### config.mk
export PLATFORM = ihp-sg13g2
export DESIGN_NAME = axi_lite_master_basic
export DESIGN_NICKNAME = d
export VERILOG_FILES = /design/src/rtl/axi_lite_master_basic.sv
export SDC_FILE = /design/constraint.sdc
export NUM_CORES = 1
export LEC_CHECK = 0
export BUFFER_PORTS_ARGS = -buffer_cell sg13g2_buf_2
export CORE_MARGIN = 18
export CORE_UTILIZATION = 45
export DETAILED_ROUTE_END_ITERATION = 16
export GPL_ROUTABILITY_DRIVEN = 1
export PLACE_DENSITY = 0.81
export SLEW_MARGIN = 40
export SYNTH_ARGS = -nofsm -noshare
export SYNTH_HDL_FRONTEND = slang
export SYNTH_SLANG_ARGS = --single-unit
### constraint.sdc
create_clock -name ACLK -period 7.6 [get_ports ACLK]
set_clock_uncertainty 0.2 [all_clocks]
set_input_delay 1.52 -clock ACLK [delete_from_list [all_inputs] [get_ports ACLK]]
set_output_delay 1.52 -clock ACLK [all_outputs]
set_load 0.03 [all_outputs]
### src/rtl/axi_lite_master_basic.sv
// axi_lite_master_basic
// ---------------------------------------------------------------------------
// Single-outstanding AXI-Lite initiator. A local command (write or read of one
// DATA_W-bit word) is turned into the AXI-Lite AW/W/B or AR/R handshakes, and
// exactly one rsp_valid pulse is returned per command. The pulse carries the
// read data, the response code and the transaction latency in cycles.
//
// Ports:
//   ACLK, ARESET          clock, asynchronous active-high reset
//   cmd_valid/cmd_ready   command handshake (accepted when both high at an edge)
//   cmd_write             1 = write, 0 = read
//   cmd_addr, cmd_wdata   byte address and write data
//   rsp_valid             one-cycle completion pulse
//   rsp_rdata             read data (0 for writes)
//   rsp_resp              BRESP/RRESP of the completed transaction
//   rsp_cycles            saturating latency, held until the next completion
//   M_AW*, M_W*, M_B*     AXI-Lite write channels
//   M_AR*, M_R*           AXI-Lite read channels
// ---------------------------------------------------------------------------
module axi_lite_master_basic #(
  parameter int ADDR_W = 4,
  parameter int DATA_W = 32,
  parameter int CNT_W  = 8
) (
  input  logic                  ACLK,
  input  logic                  ARESET,
  input  logic                  cmd_valid,
  output logic                  cmd_ready,
  input  logic                  cmd_write,
  input  logic [ADDR_W-1:0]     cmd_addr,
  input  logic [DATA_W-1:0]     cmd_wdata,
  output logic                  rsp_valid,
  output logic [DATA_W-1:0]     rsp_rdata,
  output logic [1:0]            rsp_resp,
  output logic [CNT_W-1:0]      rsp_cycles,
  output logic [ADDR_W-1:0]     M_AWADDR,
  output logic                  M_AWVALID,
  input  logic                  M_AWREADY,
  output logic [DATA_W-1:0]     M_WDATA,
  output logic [DATA_W/8-1:0]   M_WSTRB,
  output logic                  M_WVALID,
  input  logic                  M_WREADY,
  input  logic [1:0]            M_BRESP,
  input  logic                  M_BVALID,
  output logic                  M_BREADY,
  output logic [ADDR_W-1:0]     M_ARADDR,
  output logic                  M_ARVALID,
  input  logic                  M_ARREADY,
  input  logic [DATA_W-1:0]     M_RDATA,
  input  logic [1:0]            M_RRESP,
  input  logic                  M_RVALID,
  output logic                  M_RREADY
);

  typedef enum logic [1:0] {
    IDLE  = 2'd0,
    WRITE = 2'd1,
    WRESP = 2'd2,
    READ  = 2'd3
  } state_t;

  state_t             state_r;
  state_t             state_nxt_s;
  logic [CNT_W-1:0]   cnt_r;

  logic accept_s;
  logic aw_done_s;
  logic w_done_s;
  logic b_hs_s;
  logic r_hs_s;
  logic cnt_max_s;

  // Idle and not held in reset; drops combinationally while ARESET is high.
  assign cmd_ready = (state_r == IDLE) && !ARESET;
  assign accept_s  = cmd_valid && cmd_ready;

  // A channel counts as done once its VALID has dropped or is being taken now.
  assign aw_done_s = !M_AWVALID || M_AWREADY;
  assign w_done_s  = !M_WVALID  || M_WREADY;
  assign b_hs_s    = M_BVALID && M_BREADY;
  // R is only taken once AR has completed (or completes on this same edge).
  assign r_hs_s    = M_RVALID && M_RREADY && (!M_ARVALID || M_ARREADY);

  assign cnt_max_s = (cnt_r == {CNT_W{1'b1}});

  // Full-byte writes only.
  assign M_WSTRB = {(DATA_W/8){1'b1}};

  // State register.
  always_ff @(posedge ACLK or posedge ARESET) begin
    if (ARESET) begin
      state_r <= IDLE;
    end else begin
      state_r <= state_nxt_s;
    end
  end

  // Next-state logic.
  always_comb begin
    state_nxt_s = state_r;
    case (state_r)
      IDLE: begin
        if (accept_s) begin
          state_nxt_s = cmd_write ? WRITE : READ;
        end else begin
          state_nxt_s = IDLE;
        end
      end
      WRITE: begin
        if (aw_done_s && w_done_s) begin
          state_nxt_s = WRESP;
        end else begin
          state_nxt_s = WRITE;
        end
      end
      WRESP: begin
        if (b_hs_s) begin
          state_nxt_s = IDLE;
        end else begin
          state_nxt_s = WRESP;
        end
      end
      READ: begin
        if (r_hs_s) begin
          state_nxt_s = IDLE;
        end else begin
          state_nxt_s = READ;
        end
      end
      default: begin
        state_nxt_s = IDLE;
      end
    endcase
  end

  // Registered AXI channel controls, payloads, latency counter and response.
  always_ff @(posedge ACLK or posedge ARESET) begin
    if (ARESET) begin
      M_AWADDR   <= {ADDR_W{1'b0}};
      M_AWVALID  <= 1'b0;
      M_WDATA    <= {DATA_W{1'b0}};
      M_WVALID   <= 1'b0;
      M_BREADY   <= 1'b0;
      M_ARADDR   <= {ADDR_W{1'b0}};
      M_ARVALID  <= 1'b0;
      M_RREADY   <= 1'b0;
      rsp_valid  <= 1'b0;
      rsp_rdata  <= {DATA_W{1'b0}};
      rsp_resp   <= 2'b00;
      rsp_cycles <= {CNT_W{1'b0}};
      cnt_r      <= {CNT_W{1'b0}};
    end else begin
      rsp_valid <= 1'b0;
      case (state_r)
        IDLE: begin
          if (accept_s) begin
            // First VALID cycle counts as cycle 1.
            cnt_r <= {{(CNT_W-1){1'b0}}, 1'b1};
            if (cmd_write) begin
              M_AWADDR  <= cmd_addr;
              M_WDATA   <= cmd_wdata;
              M_AWVALID <= 1'b1;
              M_WVALID  <= 1'b1;
            end else begin
              M_ARADDR  <= cmd_addr;
              M_ARVALID <= 1'b1;
              M_RREADY  <= 1'b1;
            end
          end
        end
        WRITE: begin
          if (!cnt_max_s) begin
            cnt_r <= cnt_r + {{(CNT_W-1){1'b0}}, 1'b1};
          end
          if (M_AWVALID && M_AWREADY) begin
            M_AWVALID <= 1'b0;
          end
          if (M_WVALID && M_WREADY) begin
            M_WVALID <= 1'b0;
          end
          if (aw_done_s && w_done_s) begin
            M_BREADY <= 1'b1;
          end
        end
        WRESP: begin
          if (!cnt_max_s) begin
            cnt_r <= cnt_r + {{(CNT_W-1){1'b0}}, 1'b1};
          end
          if (b_hs_s) begin
            M_BREADY   <= 1'b0;
            rsp_valid  <= 1'b1;
            rsp_resp   <= M_BRESP;
            rsp_rdata  <= {DATA_W{1'b0}};
            rsp_cycles <= cnt_r;
          end
        end
        READ: begin
          if (!cnt_max_s) begin
            cnt_r <= cnt_r + {{(CNT_W-1){1'b0}}, 1'b1};
          end
          if (M_ARVALID && M_ARREADY) begin
            M_ARVALID <= 1'b0;
          end
          if (r_hs_s) begin
            M_RREADY   <= 1'b0;
            rsp_valid  <= 1'b1;
            rsp_resp   <= M_RRESP;
            rsp_rdata  <= M_RDATA;
            rsp_cycles <= cnt_r;
          end
        end
        default: begin
          M_AWVALID <= 1'b0;
          M_WVALID  <= 1'b0;
          M_BREADY  <= 1'b0;
          M_ARVALID <= 1'b0;
          M_RREADY  <= 1'b0;
        end
      endcase
    end
  end

endmodule

==> results_dict.tcl, run 1 <==
set metrics [dict create \
    outcome "finished with violations" \
    violations "max-fanout violations" \
    start_util 0.457 \
    clk_pin_slew_worst_paths_ns 0.03 \
    grt_pass1_vias 3138 \
    hold_end "M_ARVALID" \
    arrival_ns 1.79 \
    ctsLongestPathBuffers 2 \
    crit_type "primary input to primary output" \
    multi_input_area_mm2 0.00247 \
    ys_seq_elements 98 \
    utilization 0.580 \
    cp_max_fo 4 \
    synth_area_mm2 0.00759 \
    hold_path_depth 2 \
    finalMaxSlewViolations 0 \
    coreArea_mm2 0.0166 \
    cts_made_buffers 17 \
    area_growth_pct 26.8 \
    p_total_w 0.00200 \
    cp.depth 3 \
    path_buf_inv 2 \
    wl_mm 15.0 \
    dieArea_mm2 0.0275 \
    drt_iter0_drc 171 \
    relSlewSlack 0.877 \
    clk_latency_ns 0.33 \
    root_buffer "buf_4" \
    period_minus_slack_ns 3.51 \
    yosys_warnings 1 \
    cp-end-kind "primary output" \
    cts_resized 0 \
    ff_latch_area_mm2 0.00480 \
    timing.final.crit_share 0.462 \
    drc 0 \
    io_buffers 169 \
    power_leakage_nw 505 \
    cts_setup_buffers 0 \
    nets 599 \
    rows 34 \
    reg2reg_slack_ns 5.37 \
    synth_cells 311 \
    rsz0062_at_grt "false" \
    postCtsHoldBufs 0 \
    wl_per_cell_um 28.3 \
    drive_gt1_frac 0.353 \
    die_x_um 166 \
    ant_nets 0 \
    ir_worst_vdd_mv 1.30 \
    htreeDepth 4 \
    cts_tree "done" \
    power_density_mw_per_mm2 208 \
    worstHoldPathType "flop to flop" \
    worstPathCellList "buf_2 -> nor2_1 -> buf_2" \
    reg2reg_depth 9 \
    diodes 0 \
    ys_types 28 \
    synth_seq_area_share 0.633 \
    die_height_um 166 \
    grt_overflow 0 \
    min-delay-start "M_ARVALID" \
    via_count 2922 \
    grt_antenna_before_repair 0 \
    drv_fanout 1 \
    fill_cells 848 \
    cp.required_ns 5.88 \
    critPathMaxStageDelay_ns 0.13 \
    r2r-start "state_r[0]" \
    clkSinkCount 98 \
    grt_first_pass_wirelength_mm 22.8 \
    cpMostUsedCell "buf_2" \
    slowest_stage "buf_2" \
    hold_ws_ns 0.108 \
    first_pass_iters 4 \
    crit_family "buffers and inverters" \
    startpoint_type "primary input" \
    hold_violations 0 \
    hpwl_mm 12.3 \
    setup_viol_count_final 0 \
    avgViaCountPerCell 5.51 \
    fmax_ghz 0.285 \
    taps 0 \
    setup_tns_ns 0 \
    grtUsageTotal 0.0736 \
    worst_pin_slew_ns 0.308 \
    maxCapViolCount 0 \
    avgSynthCellArea_um2 24.4 \
    place_congestion 0.581 \
    placed_cell_area_mm2 0.00915 \
    grt_max_degree 17 \
    stdcell_area_mm2 0.00962 \
    io_pins 174 \
    r2r_end "M_WDATA[19]" \
]
report_power, final:
part	total, W	switching [W]	internal [W]
logic	0.000625	0.000354	0.000271
clock network	0.000292	0.000128	0.000164
registers	0.00109	0.0000812	0.00101
total	0.00200	0.000563	0.00144
how the worst max path moves through the flow:
stage                       from          end
after detailed placement  ARESET    cmd_ready
final                     ARESET    cmd_ready
after global routing      ARESET    cmd_ready
after global placement    ARESET    cmd_ready
after CTS                 ARESET    cmd_ready
after floorplan           ARESET  M_ARADDR[0]
worst reg2reg max path, stage delays in order (launching register included):
cell      delay (ns)
dfrbpq_1        0.18
buf_1           0.15
nor4_2          0.30
nand2_1         0.16
buf_1           0.19
buf_1           0.18
buf_1           0.18
buf_1           0.21
buf_1           0.20
mux2_1          0.17
cell usage in the layout (no fill, tap or decap):
master,instances
nand2_1,8
o21ai_1,6
nand3b_1,2
inv_1,25
nor3_1,3
and2_1,35
a21o_1,1
mux2_1,86
nor2b_1,3
a221oi_1,1
xnor2_1,1
dfrbpq_1,98
xor2_1,1
a22oi_1,3
buf_4,1
nand2b_1,3
buf_8,16
buf_1,36
nor4_2,1
and4_1,2
buf_2,169
nand3_1,8
nand4_1,1
and3_1,1
tiehi,4
a21oi_1,9
or4_1,1
nor2_1,5
synth_stat cells:
| library cell | count | share of area |
|---|---|---|
| buf_8 | 4 | 0.012 |
| a21o_1 | 1 | 0.0017 |
| buf_1 | 8 | 0.0077 |
| nor2_1 | 5 | 0.0048 |
| dfrbpq_1 | 98 | 0.63 |
| nor2b_1 | 3 | 0.0036 |
| xnor2_1 | 1 | 0.0019 |
| mux2_1 | 86 | 0.21 |
| xor2_1 | 1 | 0.0019 |
| or4_1 | 1 | 0.0019 |
| nor4_2 | 1 | 0.0029 |
| and3_1 | 1 | 0.0017 |
| a22oi_1 | 3 | 0.0043 |
| nand2_1 | 8 | 0.0077 |
| o21ai_1 | 6 | 0.0072 |
| nand3_1 | 8 | 0.0096 |
| and4_1 | 2 | 0.0038 |
| nand4_1 | 1 | 0.0014 |
| nand3b_1 | 2 | 0.0033 |
| buf_2 | 3 | 0.0036 |
| and2_1 | 35 | 0.042 |
| tiehi | 1 | 0.00096 |
| nor3_1 | 3 | 0.0036 |
| a221oi_1 | 1 | 0.0019 |
| a21oi_1 | 9 | 0.011 |
| inv_1 | 11 | 0.0079 |
| nand2b_1 | 3 | 0.0036 |
| buf_4 | 5 | 0.0096 |
layout make-up:
| cell class | count | share of cell area |
|---|---|---|
| clock buffers | 17 | 0.0407 |
| clock inverters | 14 | 0.00792 |
| inverters | 11 | 0.00623 |
| multi-input cells | 181 | 0.256 |
| flip-flops and latches | 98 | 0.499 |
| tie cells | 4 | 0.00302 |
| repair buffers | 205 | 0.187 |
metal layers:
layer,global-route usage,wire length [µm]
Metal3,0.111,6390
Metal2,0.194,8550
Metal4,0,44
Metal5,0,0
registers in the layout, summed over array words and instances (netlist names):
signal / count
M_BREADY: 1
rsp_valid: 1
M_WDATA: 32
M_AWADDR: 4
rsp_rdata: 32
M_ARVALID: 1
M_AWVALID: 1
M_WVALID: 1
M_RREADY: 1
cnt_r: 8
state_r: 2
rsp_resp: 2
rsp_cycles: 8
M_ARADDR: 4
cells by family (layout without fill, tap and decap cells):
logic type,after synthesis,after routing,share of synthesized area
XOR/XNOR,2,2,0.00383
multiplexers,86,86,0.206
AND/OR/NAND/NOR,73,73,0.0897
other,1,4,0.000957
buffers and inverters,31,247,0.0411
flip-flops,98,98,0.633
AO/OA/AOI/OAI,20,20,0.0258
metrics by stage:
step                      std cells  worst slack, ns
after floorplan                 314             3.98
after global routing            530             4.07
final                           530             4.09
after global placement          499             4.10
after detailed placement        499             4.09
after CTS                       530             4.09
(Power assumes the default switching activity.)
==> inputs of run 2 (changes only) <==
--- a/config.mk
+++ b/config.mk
@@ -10,7 +10,7 @@
 export CORE_UTILIZATION = 45
 export DETAILED_ROUTE_END_ITERATION = 16
 export GPL_ROUTABILITY_DRIVEN = 1
-export PLACE_DENSITY = 0.81
+export PLACE_DENSITY = 0.84
 export SLEW_MARGIN = 40
 export SYNTH_ARGS = -nofsm -noshare
 export SYNTH_HDL_FRONTEND = slang
==> constraint.sdc (replaced) <==
create_clock -name ACLK -period 2.8 [get_ports ACLK]
set_clock_uncertainty 0.2 [all_clocks]
set_input_delay 0.56 -clock ACLK [delete_from_list [all_inputs] [get_ports ACLK]]
set_output_delay 0.56 -clock ACLK [all_outputs]
set_load 0.03 [all_outputs]
==> run 2 against run 1 <==
Net effect:
- largest power group unchanged
- the run still ends with max-fanout violations unresolved
- clock-buffer cell count did not move
- critical path type is now flop to primary output
- die area unchanged
- clock power increased to 2.7 times the previous value
- wire length up 3.1%
- combinational power rose to 2.7 times the previous value
==> results_dict.tcl, run 2 (same netlist as run 1, synthesis figures left out) <==
set metrics [dict create \
    rows 34 \
    io_pins 174 \
    layout_commonest_cell "buf_2" \
    arrival_ns 1.22 \
    via_count 2998 \
    grt_pass1_vias 3286 \
    grt_antenna_before_repair 0 \
    htreeDepth 4 \
    ir_worst_vdd_mv 5.86 \
    start_util 0.457 \
    startpoint_type "flop" \
    cts_setup_buffers 0 \
    fmax_ghz 0.505 \
    period_minus_slack_ns 1.98 \
    wl_per_cell_um 29.1 \
    timing.final.crit_share 0.707 \
    finalMaxSlewViolations 0 \
    drt_iter0_drc 231 \
    cts_made_buffers 17 \
    diodes 0 \
    place_ws_ns 0.821 \
    die_height_um 166 \
    violations "max-fanout violations" \
    outcome "finished with violations" \
    cp_max_fo 8 \
    clkSinkCount 98 \
    grt_max_degree 17 \
    hpwl_mm 12.5 \
    hold_ws_ns 0.111 \
    setup_viol_count_final 0 \
    drc 0 \
    reg_top3 "M_WDATA x32, rsp_rdata x32" \
    cts_resized 0 \
    maxCapViolCount 0 \
    area_growth_pct 26.9 \
    layout.cells.non_filler 531 \
    root_buffer "buf_4" \
    power_leakage_nw 503 \
    drv_fanout 1 \
    wl_mm 15.4 \
    avgViaCountPerCell 5.65 \
    coreArea_mm2 0.0166 \
    taps 0 \
    grt_first_pass_wirelength_mm 24.0 \
    hold_violations 0 \
    worst_slack_ns 0.821 \
    crit_type "flop to primary output" \
    worst_pin_slew_ns 0.293 \
    ant_nets 0 \
    nets 600 \
    setup_tns_ns 0 \
    first_pass_iters 4 \
    cp.required_ns 2.04 \
    dp_cells 500 \
    dieArea_mm2 0.0275 \
    worstHoldPathType "flop to flop" \
    ctsLongestPathBuffers 2 \
    clk_latency_ns 0.34 \
    clk_pin_slew_worst_paths_ns 0.04 \
    cts_tree "done" \
    die_x_um 166 \
    postCtsHoldBufs 0 \
    grt_overflow 0 \
    rsz0062_at_grt "false" \
    fill_cells 861 \
    grtUsageTotal 0.0773 \
    relSlewSlack 0.883 \
    drive_gt1_frac 0.352 \
    io_buffers 169 \
    mostFrequentLayoutCells "buf_2 (169), dfrbpq_1 (98), mux2_1 (86), buf_1 (37), and2_1 (35)" \
    cp-end-kind "primary output" \
    place_congestion 0.576 \
    power_density_mw_per_mm2 566 \
]
==> run 2: cell count changes in the layout (fill, tap and decap cells not counted) <==
cell   previous run  this run
buf_1            36        37
==> run 2: worst max-delay path, stage by stage, from the launching register on <==
cell and delay (ns):
dfrbpq_1 0.18, buf_1 0.15, nor2_1 0.28, inv_1 0.09, nor2_1 0.06, buf_2 0.12
==> run 2: where the power goes <==
part | switching, W | internal [W]
Sequential | 0.000227 | 0.00273
Clock | 0.000352 | 0.000446
Combinational | 0.000961 | 0.000735
Total | 0.00154 | 0.00391
==> run 2: path summary, 6_finish.rpt <==
check                      startpoint      endpoint  slack [ns]  depth (start not counted)
max                        state_r[0]     cmd_ready        0.82                          5
min reg2reg                 M_ARVALID     M_ARVALID        0.11                          2
min                         M_ARVALID     M_ARVALID        0.11                          2
max reg2reg                state_r[0]    M_WDATA[6]        1.13                          5
min in group asynchronous      ARESET      cnt_r[3]        0.39                          2
max in group asynchronous      ARESET  rsp_rdata[6]        1.26                          5
==> run 2: metrics by stage <==
step,area [µm²],power (W),utilization
3_3_place_gp,9160,0.00464,0.552
6_report,9630,0.00545,0.580
3_5_place_dp,9160,0.00470,0.552
2_1_floorplan,7610,0.00408,-
5_1_grt,9630,0.00570,0.580
4_1_cts,9630,0.00551,0.580
==> run 2: routing by layer <==
layer   up-vias  wire [µm]  track usage
Metal1     1570          -            -
Metal2     1367       8470        0.202
Metal3       61       6610        0.117
Metal4        0        365     0.000329
Metal5        -          0            0
==> run 2: area by class of cell <==
class	instances	area (µm²)	area share
clock buffers	17	392	0.0407
clock inverters	14	76.2	0.00792
multi-input cells	181	2470	0.256
repair buffers	206	1800	0.187
flip-flops and latches	98	4800	0.499
inverters	11	59.9	0.00622
tie cells	4	29.0	0.00302
==> inputs of run 3 (changes only) <==
==> constraint.sdc (replaced) <==
create_clock -name ACLK -period 1.6 [get_ports ACLK]
set_clock_uncertainty 0.2 [all_clocks]
set_input_delay 0.32 -clock ACLK [delete_from_list [all_inputs] [get_ports ACLK]]
set_output_delay 0.32 -clock ACLK [all_outputs]
set_load 0.03 [all_outputs]
==> run 3 against run 2 <==
Net effect:
- the run still ends with max-fanout violations unresolved
- sequential share of layout area fell by 3.8 points
- cell count rose by 9.0%
- wire length rose by 8.7%
- core utilization rose by 4.8 points
- clock-buffer cell count did not move
- die area did not move
- via count rose by 6.8%
- critical path depth rose by 3
- hold slack got worse by 0.068 ns
- critical path type is now primary input to flop
==> results_dict.tcl, run 3 (same netlist as run 1, synthesis figures left out) <==
set metrics [dict create \
    outcome "finished with violations" \
    violations "max-fanout violations" \
    place_congestion 0.577 \
    grt_antenna_before_repair 0 \
    clk_pin_slew_worst_paths_ns 0.04 \
    start_util 0.457 \
    layout_commonest_cell "buf_2" \
    cts_tree "done" \
    via_count 3202 \
    fmax_ghz 0.642 \
    place_ws_ns 0.0928 \
    grtUsageTotal 0.0821 \
    maxCapViolCount 0 \
    drive_gt1_frac 0.352 \
    rsz0062_at_grt "false" \
    setup_viol_count_final 0 \
    clk_latency_ns 0.34 \
    wl_metal2_mm 9.33 \
    p_total_w 0.00967 \
    worst_pin_slew_ns 0.266 \
    drv_fanout 1 \
    grt_max_degree 17 \
    utilization 0.628 \
    hold_violations 0 \
    wl_per_cell_um 29.0 \
    rows 34 \
    cts_made_buffers 17 \
    cp.required_ns 1.62 \
    setup_tns_ns 0 \
    cp-end-kind "flop" \
    wl_metal4_um 523 \
    reg2reg_slack_ns 0.19 \
    area_growth_pct 37.3 \
    worst_slack_ns 0.0430 \
    nets 648 \
    wl_mm 16.8 \
    min-delay-start "M_RDATA[27]" \
    drt_iter0_drc 166 \
    die_height_um 166 \
    clkSinkCount 98 \
    grt_overflow 0 \
    power_density_mw_per_mm2 929 \
    ant_nets 0 \
    r2r-start "state_r[0]" \
    period_minus_slack_ns 1.56 \
    avgViaCountPerCell 5.53 \
    startpoint_type "primary input" \
    ir_worst_vdd_mv 6.71 \
    io_pins 174 \
    reg2reg_depth 6 \
    worstHoldPathType "primary input to flop" \
    taps 0 \
    power_leakage_nw 473 \
    diodes 0 \
    coreArea_mm2 0.0166 \
    grt_pass1_vias 3355 \
    grt_first_pass_wirelength_mm 25.3 \
    io_buffers 169 \
    crit_type "primary input to flop" \
    dr_wl_metal3_mm 6.93 \
    timing.final.crit_share 0.973 \
    arrival_ns 1.57 \
    dieArea_mm2 0.0275 \
    root_buffer "buf_4" \
    finalMaxSlewViolations 0 \
    hold_path_depth 3 \
    drc 0 \
    relSlewSlack 0.894 \
    hpwl_mm 12.7 \
    first_pass_iters 4 \
    r2r_end "rsp_rdata[21]" \
    die_x_um 166 \
    hold_end "rsp_rdata[27]" \
    htreeDepth 4 \
    reg_top3 "M_WDATA x32, rsp_rdata x32" \
    hold_ws_ns 0.0434 \
    mostFrequentLayoutCells "buf_2 (180), dfrbpq_1 (98), mux2_1 (86), dlygate4sd3_1 (40), and2_1 (35)" \
    cp_max_fo 8 \
    ctsLongestPathBuffers 2 \
]
[run 3: routing by layer]
metal / GRT usage / vias to the layer above / part of all wire
Metal1: - / 1667 / -
Metal2: 0.217 / 1451 / 0.56
Metal3: 0.123 / 84 / 0.41
Metal4: 0 / 0 / 0.031
Metal5: 0 / - / 0
[run 3: how the worst max path moves through the flow]
stage,cells past startpoint,slack (ns),endpoint,from
2_1_floorplan,1,0.02,M_ARADDR[0],ARESET
3_3_place_gp,7,0.11,rsp_rdata[9],M_ARREADY
3_5_place_dp,7,0.09,rsp_rdata[14],M_ARREADY
4_1_cts,8,0.06,rsp_rdata[14],M_ARREADY
5_1_grt,8,0.001,rsp_rdata[20],M_ARREADY
6_report,8,0.04,rsp_rdata[21],M_ARREADY
[run 3: worst max-delay path, stage by stage]
cell           delay, ns
dlygate4sd3_1       0.38
buf_2               0.09
nand2b_1            0.13
nand3_1             0.07
and2_1              0.12
buf_2               0.12
buf_2               0.16
mux2_1              0.19
[run 3: layout make-up]
type,count,area [µm²]
clock buffer,17,392
clock inverter,14,76.2
fill,778,6180
inverter,11,61.7
multi-input combinational,181,2470
sequential,98,4800
tie,4,29.0
timing repair buffer,254,2590
[run 3: through the flow]
stage / std cells / area, µm²
after floorplan: 314 / 7610
after global placement: 507 / 9280
after detailed placement: 507 / 9280
after CTS: 579 / 10400
after global routing: 579 / 10400
final: 579 / 10400
[run 3: timing repair]
| item | CTS | global route |
|---|---|---|
| resized for setup | 1 | 1 |
| endpoints found under the setup margin | 1 | 2 |
| hold buffers | 40 | 0 |
| pin swaps | 1 | 0 |
| hold endpoints to repair | 44 | 0 |
| setup buffers | 1 | 0 |
[run 3: report_power, final]
part	internal [W]	switching (W)
registers	0.00478	0.000431
clock network	0.000780	0.000603
logic	0.00138	0.00170
total	0.00694	0.00273
